==> src/rtl/parameter_def.sv <==
// rtl/parameter_def.sv - shared types and constants for the QAM frame packer
package parameter_def;

  localparam logic [7:0] SYNC_BYTE_DEFAULT = 8'hA5;

  typedef enum logic [1:0] {HUNT, LEN, PAYLOAD} frame_state_t;

  typedef struct packed {
    logic       last;
    logic [7:0] data;
  } fifo_word_t;

  localparam int FIFO_WORD_W = $bits(fifo_word_t);

endpackage

==> src/rtl/qam_frame_packer_fifo.sv <==
// rtl/qam_frame_packer_fifo.sv - synchronous first-word-fall-through FIFO
module qam_sync_fifo
  import parameter_def::*;
#(
  parameter int DEPTH = 8,
  parameter int WIDTH = FIFO_WORD_W
) (
  input  logic             axi_clk,
  input  logic             axi_rst,
  input  logic             push,
  input  logic [WIDTH-1:0] din,
  output logic             full,
  input  logic             pop,
  output logic [WIDTH-1:0] dout,
  output logic             empty
);

  localparam int AW = $clog2(DEPTH);
  localparam int PW = AW + 1;

  logic [WIDTH-1:0] mem [DEPTH];
  logic [PW-1:0]    wr_ptr;
  logic [PW-1:0]    rd_ptr;
  logic             do_push;
  logic             do_pop;

  assign empty = (wr_ptr == rd_ptr);
  assign full  = (wr_ptr[AW] != rd_ptr[AW]) && (wr_ptr[AW-1:0] == rd_ptr[AW-1:0]);
  assign dout  = mem[rd_ptr[AW-1:0]];

  // A pop in the same cycle frees the slot, so a push into a full FIFO is legal then.
  assign do_pop  = pop && !empty;
  assign do_push = push && (!full || do_pop);

  always_ff @(posedge axi_clk) begin
    if (axi_rst) begin
      wr_ptr <= '0;
      rd_ptr <= '0;
      for (int i = 0; i < DEPTH; i++) mem[i] <= '0;
    end else begin
      if (do_push) begin
        mem[wr_ptr[AW-1:0]] <= din;
        wr_ptr              <= wr_ptr + 1'b1;
      end
      if (do_pop) rd_ptr <= rd_ptr + 1'b1;
    end
  end

endmodule

==> src/rtl/qam_frame_packer.sv <==
// rtl/qam_frame_packer.sv - nibble-to-byte packer with sync lock and length-framed output
module qam_frame_packer
  import parameter_def::*;
#(
  parameter logic [7:0] SYNC_BYTE  = SYNC_BYTE_DEFAULT,
  parameter int         FIFO_DEPTH = 8
) (
  input  logic        axi_clk,
  input  logic        axi_rst,
  input  logic        sym_valid,
  input  logic [3:0]  sym_data,
  output logic        m_tvalid,
  input  logic        m_tready,
  output logic [7:0]  m_tdata,
  output logic        m_tlast,
  output logic        locked,
  output logic [15:0] frame_cnt,
  output logic        overflow
);

  frame_state_t state, state_nxt;
  logic [7:0]   shreg;
  logic         ph, ph_nxt;
  logic [7:0]   rem, rem_nxt;
  logic         stage;
  logic [7:0]   cur_byte;
  fifo_word_t   stage_word;

  // One-deep staging register puts the FIFO write one edge after the completing nibble.
  logic         push_pend;
  fifo_word_t   push_word;

  logic                   fifo_full;
  logic                   fifo_empty;
  logic                   fifo_pop;
  logic                   fifo_push;
  logic                   drop;
  logic [FIFO_WORD_W-1:0] fifo_dout;
  fifo_word_t             head;

  logic        locked_q;
  logic [15:0] frame_cnt_q;
  logic        overflow_q;

  assign cur_byte   = {shreg[3:0], sym_data};
  assign stage_word = '{last: (rem == 8'd1), data: cur_byte};

  always_comb begin
    state_nxt = state;
    ph_nxt    = ph;
    rem_nxt   = rem;
    stage     = 1'b0;
    case (state)
      HUNT: begin
        if (sym_valid && (cur_byte == SYNC_BYTE)) begin
          state_nxt = LEN;
          ph_nxt    = 1'b0;
        end
      end
      LEN: begin
        if (sym_valid) begin
          ph_nxt = ~ph;
          if (ph) begin
            rem_nxt   = cur_byte;
            state_nxt = (cur_byte == 8'd0) ? HUNT : PAYLOAD;
          end
        end
      end
      PAYLOAD: begin
        if (sym_valid) begin
          ph_nxt = ~ph;
          if (ph) begin
            stage   = 1'b1;
            rem_nxt = rem - 8'd1;
            if (rem == 8'd1) state_nxt = HUNT;
          end
        end
      end
      default: state_nxt = HUNT;
    endcase
  end

  assign fifo_pop  = !fifo_empty && m_tready;
  assign fifo_push = push_pend && (!fifo_full || fifo_pop);
  assign drop      = push_pend && !fifo_push;

  always_ff @(posedge axi_clk) begin
    if (axi_rst) begin
      state       <= HUNT;
      shreg       <= 8'd0;
      ph          <= 1'b0;
      rem         <= 8'd0;
      push_pend   <= 1'b0;
      push_word   <= '0;
      locked_q    <= 1'b0;
      frame_cnt_q <= 16'd0;
      overflow_q  <= 1'b0;
    end else begin
      state     <= state_nxt;
      ph        <= ph_nxt;
      rem       <= rem_nxt;
      push_pend <= stage;
      locked_q  <= (state_nxt != HUNT);
      if (sym_valid) shreg <= cur_byte;
      if (stage) push_word <= stage_word;
      if (fifo_push && push_word.last) frame_cnt_q <= frame_cnt_q + 16'd1;
      if (drop) overflow_q <= 1'b1;
    end
  end

  qam_sync_fifo #(
    .DEPTH (FIFO_DEPTH),
    .WIDTH (FIFO_WORD_W)
  ) u_fifo (
    .axi_clk (axi_clk),
    .axi_rst (axi_rst),
    .push    (fifo_push),
    .din     (push_word),
    .full    (fifo_full),
    .pop     (fifo_pop),
    .dout    (fifo_dout),
    .empty   (fifo_empty)
  );

  assign head      = fifo_dout;
  assign m_tvalid  = !fifo_empty;
  assign m_tdata   = head.data;
  assign m_tlast   = head.last;
  assign locked    = locked_q;
  assign frame_cnt = frame_cnt_q;
  assign overflow  = overflow_q;

endmodule

==> config.mk <==
export PLATFORM = asap7
export DESIGN_NAME = qam_frame_packer
export DESIGN_NICKNAME = d
export VERILOG_FILES = /design/src/rtl/parameter_def.sv /design/src/rtl/qam_frame_packer_fifo.sv /design/src/rtl/qam_frame_packer.sv
export SDC_FILE = /design/constraint.sdc
export NUM_CORES = 1
export LEC_CHECK = 0
export ABC_AREA = 1
export BUFFER_PORTS_ARGS = -buffer_cell BUFx2_ASAP7_75t_R
export CAP_MARGIN = 20
export CORE_MARGIN = 2
export CORE_UTILIZATION = 35
export CORNER = BC
export DETAILED_ROUTE_END_ITERATION = 12
export PLACE_DENSITY_LB_ADDON = 0.12
export SLEW_MARGIN = 10
export SYNTH_ARGS = -nofsm -noshare
export SYNTH_HDL_FRONTEND = slang
export SYNTH_HIERARCHICAL = 1
export SYNTH_MINIMUM_KEEP_SIZE = 0
export SYNTH_SLANG_ARGS = --single-unit
==> constraint.sdc <==
# times in ps, capacitances in fF
create_clock -name axi_clk -period 260 [get_ports axi_clk]
set_clock_uncertainty 20 [all_clocks]
set_input_delay 13 -clock axi_clk [delete_from_list [all_inputs] [get_ports axi_clk]]
set_output_delay 13 -clock axi_clk [all_outputs]
set_load 5 [all_outputs]
==> results of run 1 <==
critical path, stage by stage, from the launching register on:
cell and delay (ps):
DFFHQNx1_ASAP7_75t_R 47, XNOR2x2_ASAP7_75t_R 31, NAND2x2_ASAP7_75t_R 12, NOR2x2_ASAP7_75t_R 12, OAI21x1_ASAP7_75t_R 14, NAND2x1_ASAP7_75t_R 9, INVx2_ASAP7_75t_R 10, INVx2_ASAP7_75t_R 6
AOI21x1_ASAP7_75t_R 14, BUFx6f_ASAP7_75t_R 18, AOI21x1_ASAP7_75t_R 13, BUFx6f_ASAP7_75t_R 21, NAND2x2_ASAP7_75t_R 14, NAND2x2_ASAP7_75t_R 6
kinds of logic (layout without fill, tap and decap cells):
logic type      Yosys count  in the layout  synth area share (%)
simple gates            329            331                  35.0
compound gates          194            194                  18.2
xor+xnor                  9              9                  1.39
buf+inv                 180            308                  10.7
flops                   126            126                  34.7
worst paths after layout:
check	start	to	slack (ps)	cells past startpoint
worst min-delay path	sym_valid	push_pend$_SDFF_PP0_	6	7
worst max register to register	u_fifo/wr_ptr[1]$_SDFFE_PP0P_	u_fifo/mem[6][0]$_SDFFCE_PN0P_	-0.9	13
worst max-delay path	u_fifo/wr_ptr[1]$_SDFFE_PP0P_	u_fifo/mem[6][0]$_SDFFCE_PN0P_	-0.9	13
worst min register to register	u_fifo/mem[4][2]$_SDFFCE_PN0P_	u_fifo/mem[4][2]$_SDFFCE_PN0P_	15	1
flip-flops by register name (all words and copies together) (netlist names), named ones only:
| signal | cells |
|---|---|
| ph | 1 |
| shreg | 4 |
| u_fifo/wr_ptr | 4 |
| locked | 1 |
| rem | 8 |
| frame_cnt | 16 |
| overflow | 1 |
| push_pend | 1 |
| push_word | 9 |
| u_fifo/rd_ptr | 4 |
| u_fifo/mem | 72 |
| state | 2 |
routing by layer:
metal  vias to the layer above  track usage (%)  wire length (µm)
M4                          27             2.01               138
M2                        3787             14.3              1030
M7                           -                0                 0
M6                           0                0                 0
M1                        2884                -                 -
M5                           0             1.43                40
M3                         249             12.4              1160
layout by cell type (no fill, tap or decap), types with 3 or more instances in the layout:
| cell type | instances |
|---|---|
| NAND2x2_ASAP7_75t_R | 58 |
| AND2x2_ASAP7_75t_R | 8 |
| INVx2_ASAP7_75t_R | 11 |
| BUFx6f_ASAP7_75t_R | 21 |
| AOI21x1_ASAP7_75t_R | 24 |
| BUFx2_ASAP7_75t_R | 64 |
| AND4x1_ASAP7_75t_R | 4 |
| DFFHQNx1_ASAP7_75t_R | 124 |
| NAND3x1_ASAP7_75t_R | 75 |
| INVx3_ASAP7_75t_R | 5 |
| OAI21x1_ASAP7_75t_R | 21 |
| OA21x2_ASAP7_75t_R | 43 |
| INVx1_ASAP7_75t_R | 119 |
| BUFx10_ASAP7_75t_R | 17 |
| NOR2x1_ASAP7_75t_R | 35 |
| NAND2x1_ASAP7_75t_R | 108 |
| BUFx4f_ASAP7_75t_R | 3 |
| NOR2x2_ASAP7_75t_R | 17 |
| OR4x1_ASAP7_75t_R | 3 |
| INVx5_ASAP7_75t_R | 5 |
| AND3x1_ASAP7_75t_R | 17 |
| XNOR2x2_ASAP7_75t_R | 5 |
| AO21x1_ASAP7_75t_R | 102 |
| BUFx3_ASAP7_75t_R | 53 |
report_power, final:
| part | internal (mW) | total [mW] | switching, mW | leakage (nW) |
|---|---|---|---|---|
| registers | 0.733 | 0.734 | 0.00121 | 20.9 |
| clock network | 0.524 | 0.888 | 0.364 | 5.24 |
| logic | 0.0308 | 0.0768 | 0.0459 | 59.3 |
area by class of cell:
cell class,count,area [µm²],area share [%]
clock buffers,20,4.48,3.56
clock inverters,12,1.56,1.24
inverters,133,6.09,4.85
multi-input cells,534,60.1,47.8
flip-flops and latches,126,36.8,29.2
well taps,126,3.67,2.92
repair buffers,143,13.0,10.4
repair_timing:
item / CTS / global route
cloned: 3 / 8
resized for setup: 19 / 46
setup endpoints to repair: 51 / 82
setup buffers: 3 / 5
hold buffers: 38 / 0
pin swaps: 11 / 66
endpoints found under the hold margin: 116 / 0
==> metrics.log, run 1 <==
INFO  metric placed_cell_area = 113 µm²
INFO  metric postSynthRegisterBits = 126
INFO  metric setup_tns = -2.43 ps
INFO  metric grt_start_max_net_pins = 19
INFO  metric drt_pass1_iterations = 4
INFO  metric design.die.area = around 460 µm²
INFO  metric cp_data_arrival_time = 299 ps
INFO  metric irDropWorstVdd = 6.36 mV
INFO  metric via_count_of_the_first_global_routing_pass = approximately 6600
INFO  metric detail_route.drc_violations = 0
INFO  metric post-place-ws = -11.6 ps
INFO  metric globalplace.congestion = roughly 0.54
INFO  metric h-tree-depth = 4
INFO  metric synth_async_sr_flop_share = 0%
INFO  metric global_route.usage.total = 6.23%
INFO  metric synthesis.nets = 846
INFO  metric routed_wire_length_per_instance = 2.16 µm
INFO  metric die_y = 21.4 µm
INFO  metric run_status = finished with violations
INFO  metric max_cap_viol_count = 0
INFO  metric slew_headroom = 64.2%
INFO  metric ys.warnings.count = 33
INFO  metric placed_cells = 1005
INFO  metric violations = setup timing
INFO  metric clk_latency = approximately 65 ps
INFO  metric synth.yosys.seq_area_share = approximately a third
INFO  metric crit_fanout = 6
INFO  metric timing.hold.worst.class = in2reg
INFO  metric synth_common_cells = 141 x NAND2x1_ASAP7_75t_R, 126 x DFFHQNx1_ASAP7_75t_R, 123 x INVx1_ASAP7_75t_R, 102 x AO21x1_ASAP7_75t_R, 75 x NAND3x1_ASAP7_75t_R
INFO  metric leakagePower = 85.4 nW
INFO  metric totalPowerFinal = around 1.7 mW
INFO  metric setup_viol = 5
INFO  metric final_core_utilization = a little over two fifths
INFO  metric clock.fmax = 3.83 GHz
INFO  metric detail-route-antenna-nets = 0
INFO  metric post-route-min-period = 261 ps
INFO  metric crit_path_end_kind = flop
INFO  metric root_buffer = BUFx4_ASAP7_75t_R
INFO  metric grt_overflow_total = 0
INFO  metric synthMostInstantiatedCell = NAND2x1_ASAP7_75t_R
INFO  metric worstSetupStartpointType = flop
INFO  metric rsz_0062_raised_after_global_routing = yes
INFO  metric floorplan.io_pins = 36
INFO  metric fin_hold_ws = 6.13 ps
INFO  metric finalWirelength = 2370 µm
INFO  metric synth.top_cell.area_share = 34.7%
INFO  metric die_w = 21.4 µm
INFO  metric synthesis.instances = 838
INFO  metric top_reg_cell_synth = DFFHQNx1_ASAP7_75t_R
INFO  metric starting_drc_count_in_detailed_routing = 72
INFO  metric critPathRequiredTime = 298 ps
INFO  metric final_layout_size_suffix_gt1_share = between 30 and 40%
INFO  metric area_delta_synth_final = 18.8%
INFO  metric cts_tree = done
INFO  metric port-buffer-count = 35
INFO  metric postSynthAreaPerCell = 0.126 µm²
INFO  metric max-clock-path-buffers = 2
INFO  metric worstMarginPinSlew = roughly 110 ps
INFO  metric power.density = 13500 nW/µm²
INFO  metric cts.reportedPaths.clkPinSlew = 12 ps
INFO  metric critPathKind = reg2reg
INFO  metric mappedNetlistArea = 106 µm²
INFO  metric routed-via-count = a little under 7000
INFO  metric numCtsBuffers = 17
INFO  metric yosysUniqueCellTypes = 35
INFO  metric finalWorstSetupSlack = -0.872 ps
INFO  metric design.core.area = 295 µm²
INFO  metric core.rowCount = 63
INFO  metric final_number_of_max_transition_violations = 0
INFO  metric fin_nets = between 900 and 1000
INFO  metric finalNonFillerCells = 1094
INFO  metric clock_sinks = approximately 130
INFO  metric filler_cell_count = 1497
INFO  metric initial_core_util = 35.9%
INFO  metric synth.top_cells.by_area = DFFHQNx1_ASAP7_75t_R 35%, NAND2x1_ASAP7_75t_R 12%, NAND3x1_ASAP7_75t_R 11%
INFO  metric dp_hpwl = 1610 µm
INFO  metric timing.final.hold_violations = 0
INFO  metric grt_first_pass_wirelength = 3560 µm
INFO  metric fin_crit_sh = 100%
INFO  metric synth_top_cell_by_area = DFFHQNx1_ASAP7_75t_R
INFO  metric finalInstanceArea = 126 µm²
INFO  metric routed_via_density = 6.35
INFO  metric antennaDiodeCount = 0
(Power assumes the default switching activity.)
==> run 2, diff against run 1 <==
--- a/config.mk
+++ b/config.mk
@@ -11,6 +11,7 @@
 export CORE_MARGIN = 2
 export CORE_UTILIZATION = 35
 export CORNER = BC
+export CTS_BUF_LIST = BUFx2_ASAP7_75t_R
 export DETAILED_ROUTE_END_ITERATION = 12
 export PLACE_DENSITY_LB_ADDON = 0.12
 export SLEW_MARGIN = 10
==> run 2 against run 1 <==
The run still ends with setup timing unresolved. Die area is the same. Design area down 0.47%. Register-to-register slack lost 6 ps. Non-clock buffer count rose by 5. Wire length up 1.8%. Flip-flop and latch count unchanged. Largest power group is now registers. Highest routed layer unchanged.
==> metrics.log, run 2 (synthesis gave the netlist of run 1 again) <==
INFO  metric placed_cells = 1005 (unchanged)
INFO  metric floorplan.io_pins = 36 (unchanged)
INFO  metric finalInstanceArea = 125 µm² (was 126 µm²)
INFO  metric worstMarginPinSlew = 151 ps (was 115 ps)
INFO  metric power.density = 10200 nW/µm² (was 13500 nW/µm²)
INFO  metric capture_point_of_the_worst_path = u_fifo/mem[5][0]$_SDFFCE_PN0P_ (was u_fifo/mem[6][0]$_SDFFCE_PN0P_)
INFO  metric reg2reg_to = u_fifo/mem[5][0]$_SDFFCE_PN0P_ (was u_fifo/mem[6][0]$_SDFFCE_PN0P_)
INFO  metric multiInputGateArea = 61.8 µm² (was 60.1 µm²)
INFO  metric port-buffer-count = 35 (unchanged)
INFO  metric routed_wire_length_per_instance = 2.19 µm (was 2.16 µm)
INFO  metric numCtsBuffers = 17 (unchanged)
INFO  metric setup_viol = 36 (was 5)
INFO  metric globalplace.congestion = 0.539 (unchanged)
INFO  metric drt_pass1_iterations = 4 (unchanged)
INFO  metric grt_overflow_total = 0 (unchanged)
INFO  metric starting_drc_count_in_detailed_routing = 101 (was 72)
INFO  metric finalNonFillerCells = 1099 (was 1094)
INFO  metric layout.cells.most_common_list = 124 x DFFHQNx1_ASAP7_75t_R, 118 x INVx1_ASAP7_75t_R, 108 x NAND2x1_ASAP7_75t_R (was 124 x DFFHQNx1_ASAP7_75t_R, 119 x INVx1_ASAP7_75t_R, 108 x NAND2x1_ASAP7_75t_R)
INFO  metric worst_r2r_startpoint = u_fifo/wr_ptr[0]$_SDFFE_PP0P_ (was u_fifo/wr_ptr[1]$_SDFFE_PP0P_)
INFO  metric fin_crit_sh = 103% (was 100%)
INFO  metric critPathKind = reg2reg (unchanged)
INFO  metric cts_tree = done (unchanged)
INFO  metric finalWirelength = 2410 µm (was 2370 µm)
INFO  metric largest_register_ffs = 72 (unchanged)
INFO  metric critPathRequiredTime = 292 ps (was 298 ps)
INFO  metric initial_core_util = 35.9% (unchanged)
INFO  metric max_cap_viol_count = 0 (unchanged)
INFO  metric grt_start_max_net_pins = 19 (unchanged)
INFO  metric grt_first_pass_wirelength = 3580 µm (was 3560 µm)
INFO  metric max-clock-path-buffers = 2 (unchanged)
INFO  metric filler_cell_count = 1509 (was 1497)
INFO  metric detail_route.drc_violations = 0 (unchanged)
INFO  metric cts.reportedPaths.clkPinSlew = 31 ps (was 12 ps)
INFO  metric final_layout_size_suffix_gt1_share = 35.8% (was 34.0%)
INFO  metric dp_hpwl = 1610 µm (unchanged)
INFO  metric mostFrequentLayoutCell = DFFHQNx1_ASAP7_75t_R (unchanged)
INFO  metric core.rowCount = 63 (unchanged)
INFO  metric clock_sinks = 126 (unchanged)
INFO  metric root_buffer = BUFx2_ASAP7_75t_R (was BUFx4_ASAP7_75t_R)
INFO  metric worst_setup_sp = u_fifo/wr_ptr[0]$_SDFFE_PP0P_ (was u_fifo/wr_ptr[1]$_SDFFE_PP0P_)
INFO  metric crit_path_end_kind = flop (unchanged)
INFO  metric timing.hold.worst.class = in2reg (unchanged)
INFO  metric timing.final.hold_violations = 0 (unchanged)
INFO  metric design.core.area = 295 µm² (unchanged)
INFO  metric finalWorstSetupSlack = -6.66 ps (was -0.872 ps)
INFO  metric die_w = 21.4 µm (unchanged)
INFO  metric placed_cell_area = 113 µm² (unchanged)
INFO  metric cp_data_arrival_time = 298 ps (was 299 ps)
INFO  metric detail-route-antenna-nets = 0 (unchanged)
INFO  metric final_core_utilization = 42.4% (was 42.6%)
INFO  metric slew_headroom = 52.9% (was 64.2%)
INFO  metric sequential_cell_area = 36.8 µm² (unchanged)
INFO  metric fin_nets = 968 (was 963)
INFO  metric reg2reg_setup_slack = -7 ps (was -0.9 ps)
INFO  metric rsz_0062_raised_after_global_routing = yes (unchanged)
INFO  metric clock.fmax = 3.75 GHz (was 3.83 GHz)
INFO  metric worstSetupStartpointType = flop (unchanged)
INFO  metric clk_latency = 62 ps (was 65 ps)
INFO  metric totalPowerFinal = 1.27 mW (was 1.70 mW)
INFO  metric post-route-min-period = 267 ps (was 261 ps)
INFO  metric area_delta_synth_final = 18.2% (was 18.8%)
INFO  metric routed-via-count = 7014 (was 6947)
INFO  metric final_number_of_max_transition_violations = 0 (unchanged)
INFO  metric crit_fanout = 5 (was 6)
INFO  metric antennaDiodeCount = 0 (unchanged)
INFO  metric irDropWorstVdd = 2.91 mV (was 6.36 mV)
INFO  metric die_y = 21.4 µm (unchanged)
INFO  metric design.die.area = 457 µm² (unchanged)
INFO  metric post-place-ws = -11.6 ps (unchanged)
INFO  metric violations = setup timing (unchanged)
INFO  metric max_flop_register = u_fifo/mem (unchanged)
INFO  metric run_status = finished with violations (unchanged)
INFO  metric leakagePower = 84.4 nW (was 85.4 nW)
INFO  metric global_route.usage.total = 6.25% (was 6.23%)
INFO  metric rr_worst_depth = 11 (was 13)
INFO  metric via_count_of_the_first_global_routing_pass = 6644 (was 6640)
INFO  metric routed_via_density = 6.38 (was 6.35)
INFO  metric h-tree-depth = 4 (unchanged)
-- run 2: repair_timing --
action / CTS / global route
hold buffers: 37 / 0
setup buffers: 4 / 8
endpoints found under the hold margin: 104 / 0
cloned: 5 / 10
gates resized for setup: 29 / 62
endpoints found under the setup margin: 57 / 91
pin swaps: 31 / 78
-- run 2: area by class of cell --
class / instances / share of cell area (%)
sequential: 126 / 29.4
tap: 126 / 2.94
multi-input combinational: 534 / 49.4
timing repair buffer: 148 / 11.0
inverter: 133 / 4.88
clock inverter: 15 / 1.43
clock buffer: 17 / 0.990
-- run 2: routing by layer --
metal | GRT usage, % | vias up | part of all wire [%] | wire length, µm
M1 | - | 2882 | - | -
M2 | 14.3 | 3877 | 43 | 1050
M3 | 12.6 | 224 | 50 | 1210
M4 | 2.01 | 31 | 5.2 | 126
M5 | 1.36 | 0 | 1.1 | 27
M6 | 0 | 0 | 0 | 0
M7 | 0 | - | 0 | 0
-- run 2: worst min-delay path by stage --
| stage | from | end | slack [ps] | cells after the start |
|---|---|---|---|---|
| final | axi_rst | u_fifo/wr_ptr[1]$_SDFFE_PP0P_ | 4 | 5 |
| after CTS | m_tready | overflow$_SDFFE_PP0P_ | 0.8 | 8 |
| after detailed placement | sym_data[1] | shreg[1]$_SDFFE_PP0P_ | 15 | 2 |
| after global placement | sym_data[1] | shreg[1]$_SDFFE_PP0P_ | 15 | 2 |
| after floorplan | axi_rst | rem[4]$_SDFFE_PP0P_ | -2 | 2 |
| after global routing | axi_rst | u_fifo/wr_ptr[1]$_SDFFE_PP0P_ | 2 | 5 |
-- run 2: where the power goes --
part           switching (mW)  total [mW]  internal (mW)
Clock                   0.335       0.467          0.132
Sequential            0.00120       0.728          0.727
Combinational          0.0472      0.0785         0.0312
Total                   0.384        1.27          0.890
-- run 2: metrics by stage --
step / hold slack (ps) / TNS [ps]
final: 4.49 / -90.3
after global routing: 1.65 / -655
after CTS: 0.809 / -85.0
after detailed placement: 15.0 / -292
after global placement: 14.9 / -140
after floorplan: -2.17 / -647
-- run 2: worst max-delay path, cell delays in order, from the launching register on --
cell and delay (ps):
DFFHQNx1_ASAP7_75t_R 52, XNOR2x2_ASAP7_75t_R 31, NAND2x2_ASAP7_75t_R 12, NOR2x2_ASAP7_75t_R 12
OAI21x1_ASAP7_75t_R 14, NAND2x1_ASAP7_75t_R 9, INVx2_ASAP7_75t_R 10, OAI21x1_ASAP7_75t_R 22
NOR2x2_ASAP7_75t_R 22, BUFx6f_ASAP7_75t_R 21, NAND3x1_ASAP7_75t_R 12, NAND2x2_ASAP7_75t_R 12
